===== config.mk =====
export PLATFORM = asap7
export DESIGN_NAME = uart_rx
export DESIGN_NICKNAME = d
export VERILOG_FILES = /design/src/rtl/uart_rx_pkg.sv /design/src/rtl/sync_bit.sv /design/src/rtl/uart_rx.sv
export SDC_FILE = /design/constraint.sdc
export NUM_CORES = 1
export LEC_CHECK = 0
export ABC_AREA = 1
export CAP_MARGIN = 10
export CORE_AREA = 1 1 11.5 11.7
export CORNER = BC
export DETAILED_ROUTE_END_ITERATION = 8
export DIE_AREA = 0 0 12.5 12.7
export DONT_BUFFER_PORTS = 1
export MAX_ROUTING_LAYER = M5
export REMOVE_ABC_BUFFERS = 1
export SLEW_MARGIN = 25
export SYNTH_ARGS = -nofsm -noshare
export SYNTH_HDL_FRONTEND = slang
export SYNTH_SLANG_ARGS = --single-unit

===== constraint.sdc =====
# times in ps, capacitances in fF
create_clock -name clk -period 490 [get_ports clk]
set_input_delay 49 -clock clk [delete_from_list [all_inputs] [get_ports clk]]
set_output_delay 49 -clock clk [all_outputs]
set_load 2 [all_outputs]

===== src/rtl/uart_rx_pkg.sv =====
// Shared UART receiver definitions: FSM state encoding and default baud divisor.
// Encodings are fixed so uart_tx and uart_control can decode the same values.
package uart_rx_pkg;

    typedef enum logic [2:0] {
        IDLE      = 3'd0,
        START     = 3'd1,
        DATA      = 3'd2,
        STOP      = 3'd3,
        WAIT_IDLE = 3'd4
    } rx_state_t;

    localparam int DEFAULT_CLKS_PER_BIT = 868;

endpackage


===== src/rtl/sync_bit.sv =====
// Two-flop synchroniser for one asynchronous input bit.
// Flops reset to RESET_VALUE so an idle line does not glitch out of reset.
module sync_bit #(
    parameter logic RESET_VALUE = 1'b1
) (
    input  logic clk,
    input  logic rst,
    input  logic d,
    output logic q
);

    logic meta;

    always_ff @(posedge clk) begin
        if (rst) begin
            meta <= RESET_VALUE;
            q    <= RESET_VALUE;
        end else begin
            meta <= d;
            q    <= meta;
        end
    end

endmodule


===== src/rtl/uart_rx.sv =====
// 8N1 UART receiver feeding the rx FIFO; samples each bit at its mid-point.
// Line errors are reported as single-cycle pulses.
module uart_rx
    import uart_rx_pkg::*;
#(
    parameter int CLKS_PER_BIT = DEFAULT_CLKS_PER_BIT
) (
    input  logic       clk,
    input  logic       rst,
    input  logic       rxd,
    output logic [7:0] rx_fifo_data,
    output logic       rx_fifo_write_enable,
    input  logic       rx_fifo_full,
    output logic       rx_busy,
    output logic       frame_error,
    output logic       overrun_error
);

    localparam int HALF_BIT = CLKS_PER_BIT / 2;
    localparam int CW = $clog2(CLKS_PER_BIT);

    typedef logic [CW-1:0] cnt_t;

    localparam cnt_t HALF_LAST = cnt_t'(HALF_BIT - 1);
    localparam cnt_t BIT_LAST  = cnt_t'(CLKS_PER_BIT - 1);

    logic rxd_s;

    rx_state_t  state, state_n;
    cnt_t       cnt, cnt_n;
    logic [2:0] idx, idx_n;
    logic [7:0] shift, shift_n;
    logic [7:0] data_q, data_n;
    logic       we_q, we_n;
    logic       fe_q, fe_n;
    logic       oe_q, oe_n;

    sync_bit #(
        .RESET_VALUE (1'b1)
    ) u_sync (
        .clk (clk),
        .rst (rst),
        .d   (rxd),
        .q   (rxd_s)
    );

    always_ff @(posedge clk) begin
        if (rst) begin
            state  <= IDLE;
            cnt    <= '0;
            idx    <= '0;
            shift  <= '0;
            data_q <= '0;
            we_q   <= 1'b0;
            fe_q   <= 1'b0;
            oe_q   <= 1'b0;
        end else begin
            state  <= state_n;
            cnt    <= cnt_n;
            idx    <= idx_n;
            shift  <= shift_n;
            data_q <= data_n;
            we_q   <= we_n;
            fe_q   <= fe_n;
            oe_q   <= oe_n;
        end
    end

    always_comb begin
        state_n = state;
        cnt_n   = cnt + 1'b1;
        idx_n   = idx;
        shift_n = shift;
        data_n  = data_q;
        we_n    = 1'b0;
        fe_n    = 1'b0;
        oe_n    = 1'b0;
        unique case (state)
            IDLE: begin
                cnt_n = '0;
                if (!rxd_s) state_n = START;
            end
            START: begin
                if (cnt == HALF_LAST) begin
                    cnt_n   = '0;
                    idx_n   = '0;
                    state_n = rxd_s ? IDLE : DATA;
                end
            end
            DATA: begin
                if (cnt == BIT_LAST) begin
                    cnt_n        = '0;
                    shift_n[idx] = rxd_s;
                    if (idx == 3'd7) state_n = STOP;
                    else idx_n = idx + 3'd1;
                end
            end
            STOP: begin
                if (cnt == BIT_LAST) begin
                    cnt_n = '0;
                    if (!rxd_s) begin
                        fe_n    = 1'b1;
                        state_n = WAIT_IDLE;
                    end else begin
                        state_n = IDLE;
                        if (rx_fifo_full) begin
                            oe_n = 1'b1;
                        end else begin
                            we_n   = 1'b1;
                            data_n = shift;
                        end
                    end
                end
            end
            WAIT_IDLE: begin
                // A held-low break stays here so it yields one error only
                cnt_n = '0;
                if (rxd_s) state_n = IDLE;
            end
            default: begin
                cnt_n   = '0;
                state_n = IDLE;
            end
        endcase
    end

    assign rx_fifo_data         = data_q;
    assign rx_fifo_write_enable = we_q;
    assign frame_error          = fe_q;
    assign overrun_error        = oe_q;
    assign rx_busy              = (state != IDLE);

endmodule

# Word-level counts from Yosys, hierarchy flattened

Cells that the tools add are included.

Bits in registers: 37
Latch bits: 0
Bits in writable memories: 0
Bits in read-only memories: 0
Bits of input ports: 4
Output and inout port bits: 12
Logic and storage cells: 65
Memories: 0

Add/sub/neg operators: 2
$mul: 0
Divide/modulo/power cells: 0
Order comparisons: 2
Eq/ne operators: 14
Shifts and indexed selects: 0
Muxes and demuxes: 22
Bitwise logic cells: 4
Reduce and logical (&&, ||, !) cells: 11

Operator list:

| kind                  | number |
|---|---|
| $mux 3                | 10 |
| $mux 10               | 2 |
| $pmux 10 s2           | 1 |
| $pmux 3 s5            | 1 |
| $ne 2x2->1 const B    | 6 |
| $add 10x1->10 const B | 1 |
| $eq 10x10->1 const B  | 1 |
| $eq 10x9->1 const B   | 1 |
| $bwmux 8              | 1 |
| $reduce_and 4->1      | 2 |
| $eq 3x2->1 const B    | 2 |
| $eq 3x3->1 const B    | 2 |
| $pmux 3 s2            | 1 |
| $reduce_and 6->1      | 1 |
| $lt 3x4->1 const B    | 1 |
| $mux 1                | 4 |
| $not 1->1             | 4 |
| $reduce_or 4->1       | 1 |
| $add 3x1->3 const B   | 1 |
| $demux 1 s3           | 1 |
| $eq 3x1->1 const B    | 1 |
| $ge 3x1->1 const B    | 1 |
| $logic_not 3->1       | 1 |
| $reduce_bool 3->1     | 1 |
| 7 further kinds       | 7 |

# Logic depth before layout (Yosys ltp)

Gate-level depths: netlist of run 1.

Depth in word-level cells: 5
Depth in mapped cells: 9
Mapped depth without buffers: 8

# Cells and area by module

A second synthesis of run 1 with hierarchy kept.

Cell total of the unflattened synthesis: 254
Area total of the unflattened synthesis: 32.251 um^2

Modules (own cells, without submodules):

| module   | instances | cells an instance | area each (um^2) | seq. area each (um^2) |
|---|---|---|---|---|
| uart_rx  | 1         | 247               | 31.230           | 10.206 |
| sync_bit | 1         | 7                 | 1.021            | 0.583 |

# Worst setup path before layout of run 1

Ideal clock, no wire load.

Kind: flip-flop to flip-flop
From: reg cnt[3]
To: reg data_q[6], in the netlist rx_fifo_data[6]
Library setup time: 15.3 ps
Arrival time: 179.2 ps
Data required time: 474.7 ps
Slack: 295.6 ps
Cell stages (with the launch flop): 9
Buffers on the path: 1
Period minus slack after synthesis: 194.4 ps
Cell sequence: DFFHQNx1 -> NAND2x2 -> NOR2x2 -> NAND2x2 -> NOR2x2 -> NAND3x2 -> BUFx12f -> OAI21x1 -> AOI21x1

Word-level cells in the longest chain between the ends: 2

RTL lines:

| item                              | line          | RTL |
|---|---|---|
| start, declared                   | uart_rx.sv:30 | `cnt_t cnt, cnt_n;` |
| start signal, assigned            | uart_rx.sv:59 | `cnt <= cnt_n;` |
| $eq 10x10->1                      | uart_rx.sv:99 | `if (cnt == BIT_LAST) begin` |
| $reduce_and 4->1 (no source line) | -             |  |
| end signal, assigned              | uart_rx.sv:62 | `data_q <= data_n;` |
| end, declared                     | uart_rx.sv:33 | `logic [7:0] data_q, data_n;` |

Every way passes these cells.
A chain may end at the register's enable or synchronous reset.

# Worst setup path in the final report of run 1

From: reg cnt[3]
To: reg data_q[3], in the netlist rx_fifo_data[3]

Same word-level chain as after synthesis.

==> results.sh, run 1 <==
export IMPL_status="finished, final reports clean"
export IMPL_num_nets_final=258
export IMPL_synth_cell_types=27
export IMPL_die_area_sq_um=158.8
export IMPL_floorplan_io_pins=16
export IMPL_report_final_slew_viol_count=0
export IMPL_syn_area_per_cell_sq_um=0.1267
export IMPL_setup_tns_final_ps=0
export IMPL_hold_viol_final=0
export IMPL_power_switching_share_pct=27.33
export IMPL_ctsHtreeMaxLevel=2
export IMPL_initial_core_util_pct=29.55
export IMPL_ys_dominant_reg_cell="DFFHQNx1_ASAP7_75t_R"
export IMPL_leakagePower_nw=19.09
export IMPL_n_antenna_cell=0
export IMPL_worst_slew_pin_transition_ps=105.9
export IMPL_power_share_clock_pct=36.0
export IMPL_yosys_area_top_type="DFFHQNx1_ASAP7_75t_R"
export IMPL_synthesis_area_sq_um=32.43
export IMPL_p_per_area_nw_per_um2=6690
export IMPL_number_of_synthesized_register_bits=37
export IMPL_syn_instance_count=256
export IMPL_max_clock_path_buffers=2
export IMPL_io_buffers=0
export IMPL_setup_worst_path_class="reg2reg"
export IMPL_synth_async_reset_ratio_pct=0
export IMPL_timing_fmax_mhz=4799
export IMPL_cpMaxStageDelayCell="DFFHQNx1_ASAP7_75t_R"
export IMPL_post_cts_resize_count=0
export IMPL_final_hold_worst_slack_ps=2.522
export IMPL_clockRootBuffer="BUFx2_ASAP7_75t_R"
export IMPL_sequentialPowerShare_pct=50.6
export IMPL_hp_class="in2reg"
export IMPL_grt_ovfl_total=0
export IMPL_detail_route_antenna_nets=0
export IMPL_core_region_area_sq_um=109.7
export IMPL_timing_max_cap_violations=0
export IMPL_yosysSeqAreaShare_pct=33.27
export IMPL_drc=0
export IMPL_layout_filler_cells=521
export IMPL_timing_critical_path_to_type="flop"
export IMPL_dieHeight_microns=12.70
export IMPL_viasPerCell=5.520
export IMPL_finalSetupViolations=0
export IMPL_path_max_fanout=17
export IMPL_hpwl_microns=375.5
export IMPL_route_vias_total=1838
export IMPL_grt_pass1_wl_microns=812
export IMPL_period_minus_slack_ps=208.4
export IMPL_clk_pin_slew_worst_paths_ps=25
export IMPL_grt_util_all_layers_pct=5.146
export IMPL_ys_top_cells_by_count="INVx1_ASAP7_75t_R, DFFHQNx1_ASAP7_75t_R, NOR2x1_ASAP7_75t_R"
export IMPL_place_congestion=0.6006
export IMPL_flow_area_growth_from_synthesis_pct=6.115
export IMPL_worstSetupStartpointType="flop"
export IMPL_power_switching_mw=0.06291
export IMPL_first_iter_violations=27
export IMPL_yosys_warnings=1
export IMPL_share_comb_of_total_power_pct=13.4
export IMPL_final_layout_size_suffix_gt1_share_pct=15.29
export IMPL_peak_supply_drop_v=0.002080
export IMPL_cellInternalPower_mw=0.1673
export IMPL_post_synth_top_count_cell="INVx1_ASAP7_75t_R"
export IMPL_dr_wl_cell_microns=1.396
export IMPL_first_pass_iters=3
export IMPL_clock_sinks=37
export IMPL_clock_tree_from_tritoncts="built"
export IMPL_worst_ep_required_time_ps=518
export IMPL_worst_skew_pair_late_latency_ps=39
export IMPL_cpPeakStageDelay_ps=55
export IMPL_arrival_ps=236
export IMPL_grt_setup_unrepaired="false"
export IMPL_number_of_cts_inserted_buffers=5
export IMPL_yosys_top_cells_area="DFFHQNx1_ASAP7_75t_R, NOR2x1_ASAP7_75t_R, OAI21x1_ASAP7_75t_R"
export IMPL_wirelength_microns=465
export IMPL_grt_pass1_vias=1805
export IMPL_fp_dieW_microns=12.50
export IMPL_total_power_mw=0.2302
export IMPL_worst_slew_margin_rel_pct=66.90
export IMPL_layout_worst_path_cycle_share_pct=42.53
export IMPL_maximum_number_of_pins_on_one_net_before_global_route_repair=18
export IMPL_synth_top_area_share_pct=33.27
export IMPL_timing_critical_path_cells="NAND2x2 -> NOR2x2 -> NAND2x2 -> NOR2x2 -> NAND3x2 -> OAI21x1 -> AOI21x1"
export IMPL_placement_rows=39
export IMPL_fin_worst_skew_ps=3.182
registers in the layout, summed over array words and instances (netlist names):
signal                flops
u_sync.meta               1
overrun_error             1
rx_fifo_write_enable      1
frame_error               1
rx_fifo_data              8
shift                     8
u_sync.q                  1
cnt                      10
idx                       3
state                     3
path summary, 6_finish.rpt:
kind / endpoint / cells after the start / slack, ps / startpoint
worst max-delay path: rx_fifo_data[3] / 7 / 282 / cnt[3]
worst min-delay path: shift[0] / 1 / 3 / rst
worst max register to register: rx_fifo_data[3] / 7 / 282 / cnt[3]
worst min register to register: u_sync.q / 1 / 31 / u_sync.meta
repair_timing:
action	in CTS	in global routing
setup buffers	0	0
hold buffers	1	1
setup endpoints to repair	0	0
endpoints found under the hold margin	1	3
worst max-delay path: cells and delay by family (launching register included):
| family | cells | cell delay, ps |
|---|---|---|
| DFF | 1 | 55 |
| AOI/OAI and AO/OA | 2 | 26 |
| and+or+nand+nor | 5 | 107 |
per-layer routing:
metal	share of wire, %	wire [microns]	track usage, %
M2	42	196	9.014
M6	0	0	-
M5	1.5	7	0.9274
M7	0	0	-
M4	6.2	29	1.591
M3	50	231	7.776
cell families (layout without fill, tap and decap cells):
logic type             Yosys count  after routing  share of synthesized area (%)
AO/OA/AOI/OAI                   53             53                          18.71
buffers and inverters           57             56                          10.48
XOR/XNOR                         6              6                          2.968
flip-flops                      37             37                          33.27
AND/OR/NAND/NOR                103            103                          34.58
cells in the final DEF, fill, tap and decap left out:
cell,instances
NOR2x2_ASAP7_75t_R,3
OA211x2_ASAP7_75t_R,1
OA21x2_ASAP7_75t_R,4
AOI21x1_ASAP7_75t_R,22
NAND3x1_ASAP7_75t_R,14
XOR2x2_ASAP7_75t_R,4
AND2x2_ASAP7_75t_R,6
AND4x2_ASAP7_75t_R,1
AO21x1_ASAP7_75t_R,2
AND4x1_ASAP7_75t_R,1
AND3x1_ASAP7_75t_R,8
NOR3x1_ASAP7_75t_R,8
OR2x2_ASAP7_75t_R,1
INVx2_ASAP7_75t_R,3
NAND2x1_ASAP7_75t_R,23
NOR2x1_ASAP7_75t_R,34
BUFx12_ASAP7_75t_R,2
DFFHQNx1_ASAP7_75t_R,37
NAND2x2_ASAP7_75t_R,3
XNOR2x2_ASAP7_75t_R,2
INVx1_ASAP7_75t_R,43
NAND3x2_ASAP7_75t_R,1
BUFx2_ASAP7_75t_R,8
OAI21x1_ASAP7_75t_R,24
final cells by class:
| class | instances | area, sq um | area share [%] |
|---|---|---|---|
| multi-input cells | 162 | 18.24 | 53.01 |
| flip-flops and latches | 37 | 10.79 | 31.36 |
| well taps | 78 | 2.274 | 6.610 |
| inverters | 46 | 2.056 | 5.975 |
| clock buffers | 8 | 0.9040 | 2.627 |
| repair buffers | 2 | 0.1458 | 0.4237 |
power groups by stage:
stage / sequential, mW / clock (mW) / combinational [mW]
2_1_floorplan: 0.121 / 0 / 0.0277
3_3_place_gp: 0.121 / 0 / 0.0303
3_5_place_dp: 0.121 / 0 / 0.0302
4_1_cts: 0.117 / 0.0846 / 0.0305
5_1_grt: 0.117 / 0.0880 / 0.0323
6_report: 0.117 / 0.0829 / 0.0307
stage by stage:
step / util, % / cells / cell area (sq um) / setup slack, ps
global placement: 30.40 / 323 / 33.36 / 284.7
floorplan: - / 245 / 31.08 / 299.1
finish: 31.35 / 333 / 34.41 / 281.6
detailed placement: 30.40 / 323 / 33.36 / 280.9
global route: 31.35 / 333 / 34.41 / 269.1
CTS: 31.29 / 332 / 34.34 / 281.5
Note: power is estimated with default switching activity, not from simulation.
==> run 2: changes to the inputs <==
Clock period 490 ps to 200 ps, I/O delays scaled along.
==> run 2 against run 1 <==
Clock skew up 0.53 ps. Fmax rose by 8.8%. Power is 130% higher. Sequential share of layout area down 1.2 points. Global-route usage rose by 0.16 points. Non-clock buffer count increased by 19. Via count is 2.2% higher. Combinational power increased to 2.8 times the previous value. First-iteration DRC count is 22% higher. Critical path depth decreased by 1. Design area increased by 4.0%. Critical path type unchanged. Critical endpoint is now idx[2]. Largest power group unchanged. Highest routed layer unchanged.
==> results.sh, run 2 (synthesis gave the netlist of run 1 again) <==
export IMPL_status="finished, final reports clean"
export IMPL_startpoint="state[1]"
export IMPL_n_antenna_cell=0
export IMPL_layout_worst_path_cycle_share_pct=95.74
export IMPL_maximum_number_of_pins_on_one_net_before_global_route_repair=16
export IMPL_fin_worst_skew_ps=3.710
export IMPL_r2r_start="state[1]"
export IMPL_cellInternalPower_mw=0.3783
export IMPL_finalSetupViolations=0
export IMPL_core_region_area_sq_um=109.7
export IMPL_postCtsSetupRepairBufs=0
export IMPL_worst_ep_required_time_ps=225
export IMPL_num_nets_final=277
export IMPL_r2r_end="idx[2]"
export IMPL_fp_dieW_microns=12.50
export IMPL_grt_pass1_vias=1890
export IMPL_dpl_cell_area_sq_um=34.67
export IMPL_grt_ovfl_total=0
export IMPL_reg2reg_slack_ps=9
export IMPL_report_final_slew_viol_count=0
export IMPL_hpwl_microns=377
export IMPL_floorplan_io_pins=16
export IMPL_finalWorstSetupSlack_ps=8.514
export IMPL_grt_pass1_wl_microns=839
export IMPL_detail_route_antenna_nets=0
export IMPL_ctsHtreeMaxLevel=2
export IMPL_io_buffers=0
export IMPL_timing_max_cap_violations=0
export IMPL_hold_path_depth=3
export IMPL_finalInstanceArea_sq_um=35.78
export IMPL_setup_tns_final_ps=0
export IMPL_share_comb_of_total_power_pct=16.0
export IMPL_clk_pin_slew_worst_paths_ps=24
export IMPL_peak_supply_drop_v=0.004595
export IMPL_flip_flop_count_of_the_largest_register_after_layout=10
export IMPL_flow_area_growth_from_synthesis_pct=10.34
export IMPL_setup_worst_path_class="reg2reg"
export IMPL_hp_class="in2reg"
export IMPL_clockRootBuffer="BUFx2_ASAP7_75t_R"
export IMPL_placement_rows=39
export IMPL_worst_hold_path_endpoint="u_sync.q"
export IMPL_hold_viol_final=0
export IMPL_number_of_cts_inserted_buffers=5
export IMPL_worst_slew_margin_rel_pct=72.79
export IMPL_grt_setup_unrepaired="false"
export IMPL_final_layout_size_suffix_gt1_share_pct=20.88
export IMPL_clock_sinks=37
export IMPL_dieHeight_microns=12.70
export IMPL_place_congestion=0.5558
export IMPL_die_area_sq_um=158.8
export IMPL_placement_setup_worst_slack_ps=9.529
export IMPL_first_pass_iters=2
export IMPL_leakagePower_nw=21.14
export IMPL_clock_tree_from_tritoncts="built"
export IMPL_initial_core_util_pct=29.55
export IMPL_power_switching_mw=0.1573
export IMPL_layout_cells_most_common_list="INVx1_ASAP7_75t_R, DFFHQNx1_ASAP7_75t_R, NOR2x1_ASAP7_75t_R"
export IMPL_period_minus_slack_ps=191.5
export IMPL_p_per_area_nw_per_um2=14970
export IMPL_worstRegToRegCells=6
export IMPL_layout_commonest_cell="INVx1_ASAP7_75t_R"
export IMPL_max_clock_path_buffers=2
export IMPL_worst_slew_pin_transition_ps=87.07
export IMPL_startpoint_of_the_most_critical_hold_path="rst"
export IMPL_wirelength_microns=487
export IMPL_worst_skew_pair_late_latency_ps=39
export IMPL_drc=0
export IMPL_first_iter_violations=33
export IMPL_total_power_mw=0.5356
export IMPL_largest_register="cnt"
export IMPL_worstSetupStartpointType="flop"
export IMPL_timing_fmax_mhz=5222
export IMPL_route_vias_total=1879
export IMPL_wl_m3_microns=251
export IMPL_power_share_clock_pct=30.8
export IMPL_dr_wl_m4_microns=22
export IMPL_sequentialPowerShare_pct=53.3
export IMPL_timing_critical_path_to_type="flop"
export IMPL_viasPerCell=5.353
export IMPL_power_switching_share_pct=29.36
export IMPL_path_max_fanout=6
export IMPL_grt_util_all_layers_pct=5.308
export IMPL_wl_m2_microns=205
export IMPL_arrival_ps=217
export IMPL_dr_wl_cell_microns=1.387
run 2: cell count changes in the layout (fill, tap and decap cells not counted):
| cell | change |
|---|---|
| BUFx2_ASAP7_75t_R | +3 |
| INVx3_ASAP7_75t_R | +1 |
| BUFx12_ASAP7_75t_R | -1 |
| BUFx3_ASAP7_75t_R | +15 |
run 2: layout make-up:
class                   instances  area, sq um
fillers                       544        73.96
multi-input cells             162        18.24
flip-flops and latches         37        10.79
well taps                      78        2.274
inverters                      46        2.056
repair buffers                 21        1.750
clock buffers                   6       0.5978
clock inverters                 1      0.07290
run 2: routing by layer:
metal	up-vias	GRT usage [%]	share of wire, %
M2	992	8.871	42
M7	-	-	0
M3	41	8.653	52
M6	0	-	0
M5	0	0.7470	1.6
M1	831	-	-
M4	15	1.462	4.5
run 2: worst max-delay path, stage by stage, from the launching register on:
cell and delay, ps:
DFFHQNx1_ASAP7_75t_R 43, INVx1_ASAP7_75t_R 22, AND3x1_ASAP7_75t_R 42, OAI21x1_ASAP7_75t_R 15, NAND2x1_ASAP7_75t_R 32, OAI21x1_ASAP7_75t_R 13
AOI21x1_ASAP7_75t_R 9
run 2: through the flow:
step,util [%],cells,hold slack (ps)
6_report,32.60,351,3.267
3_5_place_dp,31.59,338,17.49
3_3_place_gp,31.59,338,17.21
2_1_floorplan,-,245,14.73
5_1_grt,32.60,351,3.305
4_1_cts,32.60,351,3.161
run 2: worst max-delay path by stage:
stage,endpoint,slack [ps],depth (start not counted)
floorplan,rx_fifo_data[0],9,7
global placement,cnt[9],10,6
detailed placement,cnt[9],10,6
CTS,idx[2],8,6
global route,idx[2],0.5,6
finish,idx[2],9,6
run 2: power by group through the flow:
| stage | registers [mW] | logic [mW] | clock network (mW) |
|---|---|---|---|
| 2_1_floorplan | 0.296 | 0.0679 | 0 |
| 5_1_grt | 0.286 | 0.0900 | 0.178 |
| 6_report | 0.285 | 0.0855 | 0.165 |
| 3_3_place_gp | 0.297 | 0.0805 | 0 |
| 3_5_place_dp | 0.297 | 0.0808 | 0 |
| 4_1_cts | 0.285 | 0.0863 | 0.170 |
run 2: what timing repair did:
item,in CTS,in global routing
hold endpoints to repair,16,0
gates resized for setup,0,0
hold buffers,6,0
==> run 3: changes to the inputs <==
Settings changed: SETUP_SLACK_MARGIN set to 20.0.
==> run 3 against run 2 <==
The run now ends with hold timing unresolved. Utilization up 1.7 points. Sequential share of layout area decreased by 1.4 points. Fmax rose by 10%. First-iteration DRC count down 42%. Clock power barely moved. Combinational power rose by 6.5%. Die area stayed put. Clock-buffer cell count unchanged. Power grew 1.1%. Global-route usage unchanged. Largest cell class unchanged. Highest routed layer unchanged.
==> results.sh, run 3 (synthesis gave the netlist of run 1 again) <==
export IMPL_setup_worst_path_class="reg2reg"
export IMPL_final_layout_size_suffix_gt1_share_pct=28.82
export IMPL_sequentialPowerShare_pct=52.7
export IMPL_flip_flop_count_of_the_largest_register_after_layout=10
export IMPL_dr_wl_m4_microns=25
export IMPL_leakagePower_nw=24.27
export IMPL_placement_setup_worst_slack_ps=9.529
export IMPL_hp_class="in2reg"
export IMPL_fp_dieW_microns=12.50
export IMPL_num_nets_final=292
export IMPL_cpMaxStageDelayCell="DFFHQNx1_ASAP7_75t_R"
export IMPL_layout_cells_most_common_list="INVx1_ASAP7_75t_R, DFFHQNx1_ASAP7_75t_R, NOR2x1_ASAP7_75t_R"
export IMPL_first_iter_violations=19
export IMPL_timing_fmax_mhz=5752
export IMPL_clock_tree_from_tritoncts="built"
export IMPL_grt_ovfl_total=0
export IMPL_final_hold_worst_slack_ps=-27.13
export IMPL_setup_tns_final_ps=0
export IMPL_violations_in_the_final_reports="hold timing"
export IMPL_finalSetupViolations=0
export IMPL_fin_worst_skew_ps=4.168
export IMPL_clk_pin_slew_worst_paths_ps=28
export IMPL_grt_setup_unrepaired="true"
export IMPL_hold_viol_final=14
export IMPL_worst_slew_margin_rel_pct=82.23
export IMPL_power_switching_mw=0.1581
export IMPL_drc=0
export IMPL_grt_pass1_vias=1915
export IMPL_route_vias_total=1958
export IMPL_clockRootBuffer="BUFx2_ASAP7_75t_R"
export IMPL_period_minus_slack_ps=173.9
export IMPL_wl_m3_microns=261
export IMPL_placement_rows=39
export IMPL_floorplan_io_pins=16
export IMPL_status="finished, violations left"
export IMPL_p_per_area_nw_per_um2=14360
export IMPL_n_antenna_cell=0
export IMPL_cts_hold_buffers_added=6
export IMPL_largest_register="cnt"
export IMPL_first_pass_iters=3
export IMPL_worst_ep_required_time_ps=230
export IMPL_hpwl_microns=377
export IMPL_timing_critical_path_cells="NAND2x2 -> NOR2x2 -> NAND2x2 -> NOR2x2 -> NAND3x2 -> BUFx6f -> OAI21x1 -> AOI21x1"
export IMPL_report_final_slew_viol_count=0
export IMPL_die_area_sq_um=158.8
export IMPL_layout_commonest_cell="INVx1_ASAP7_75t_R"
export IMPL_clock_sinks=37
export IMPL_wl_m2_microns=202
export IMPL_layout_filler_cells=558
export IMPL_dieHeight_microns=12.70
export IMPL_max_clock_path_buffers=2
export IMPL_core_region_area_sq_um=109.7
export IMPL_worst_skew_pair_late_latency_ps=39
export IMPL_share_comb_of_total_power_pct=16.8
export IMPL_ctsHtreeMaxLevel=2
export IMPL_detail_route_antenna_nets=0
export IMPL_peak_supply_drop_v=0.004584
export IMPL_place_congestion=0.5558
export IMPL_total_power_mw=0.5414
export IMPL_path_max_fanout=14
export IMPL_grt_pass1_wl_microns=843
export IMPL_io_buffers=0
export IMPL_maximum_number_of_pins_on_one_net_before_global_route_repair=17
export IMPL_worst_slew_pin_transition_ps=56.86
export IMPL_power_share_clock_pct=30.5
export IMPL_arrival_ps=204
export IMPL_finalWorstSetupSlack_ps=26.14
export IMPL_layout_worst_path_cycle_share_pct=86.93
export IMPL_initial_core_util_pct=29.55
export IMPL_grt_util_all_layers_pct=5.308
export IMPL_viasPerCell=5.350
export IMPL_worstSetupStartpointType="flop"
export IMPL_dr_wl_cell_microns=1.358
export IMPL_cellInternalPower_mw=0.3832
export IMPL_power_switching_share_pct=29.21
export IMPL_timing_critical_path_to_type="flop"
export IMPL_number_of_cts_inserted_buffers=5
export IMPL_wirelength_microns=497
export IMPL_timing_max_cap_violations=0
export IMPL_cpPeakStageDelay_ps=49
export IMPL_flow_area_growth_from_synthesis_pct=16.23
## run 3: cell count changes in the layout (fill, tap and decap cells not counted), moves of 2 or more
cell | before | now
BUFx3_ASAP7_75t_R | 15 | 28
BUFx6f_ASAP7_75t_R | 0 | 2
DFFHQNx1_ASAP7_75t_R | 37 | 33
DFFHQNx2_ASAP7_75t_R | 0 | 4
NAND2x1_ASAP7_75t_R | 23 | 21
NAND2x2_ASAP7_75t_R | 3 | 5
NOR2x1_ASAP7_75t_R | 34 | 31
NOR2x2_ASAP7_75t_R | 3 | 6
## run 3: metal layers
metal	vias up	part of all wire, %	GRT usage [%]
M1	861	-	-
M2	1028	41	8.706
M3	55	53	8.786
M4	14	5.0	1.462
M5	0	1.6	0.7470
M6	0	0	-
M7	-	0	-
## run 3: repair_timing
| item | CTS | global route |
|---|---|---|
| resized for setup | 6 | 6 |
| setup buffers | 4 | 11 |
| pin swaps | 2 | 6 |
| setup endpoints to repair | 29 | 29 |
| endpoints found under the hold margin | 16 | 14 |
## run 3: power by group through the flow
stage | logic, mW | registers, mW | clock network, mW
floorplan | 0.0679 | 0.296 | 0
global placement | 0.0805 | 0.297 | 0
detailed placement | 0.0808 | 0.297 | 0
CTS | 0.0870 | 0.286 | 0.170
global route | 0.0954 | 0.286 | 0.178
finish | 0.0911 | 0.285 | 0.165
## run 3: metrics by stage
step           area, sq um  utilization, %  std cells
6_report             37.69           34.34        366
5_1_grt              37.69           34.34        366
4_1_cts              36.51           33.27        355
3_5_place_dp         34.67           31.59        338
3_3_place_gp         34.67           31.59        338
2_1_floorplan        31.08               -        245
## run 3: final timing paths
kind	start	endpoint	slack (ps)	cells past startpoint
setup / recovery	cnt[2]	rx_fifo_data[3]	26	8
hold / removal	rst	shift[2]	-27	1
setup reg to reg	cnt[2]	rx_fifo_data[3]	26	8
hold reg to reg	u_sync.meta	u_sync.q	31	1
## run 3: critical path: cells and delay by family (launching register included)
kind                   cells  cell delay, ps
AO/OA/AOI/OAI              2              21
buffers and inverters      1              19
AND/OR/NAND/NOR            5              71
flip-flops                 1              49
## run 3: final cells by class
cell class,count,area [sq um],area share (%)
repair buffers,36,3.178,8.433
clock inverters,1,0.07290,0.1934
flip-flops and latches,37,10.85,28.78
inverters,46,2.070,5.493
clock buffers,6,0.5978,1.586
multi-input cells,162,18.65,49.48
well taps,78,2.274,6.035
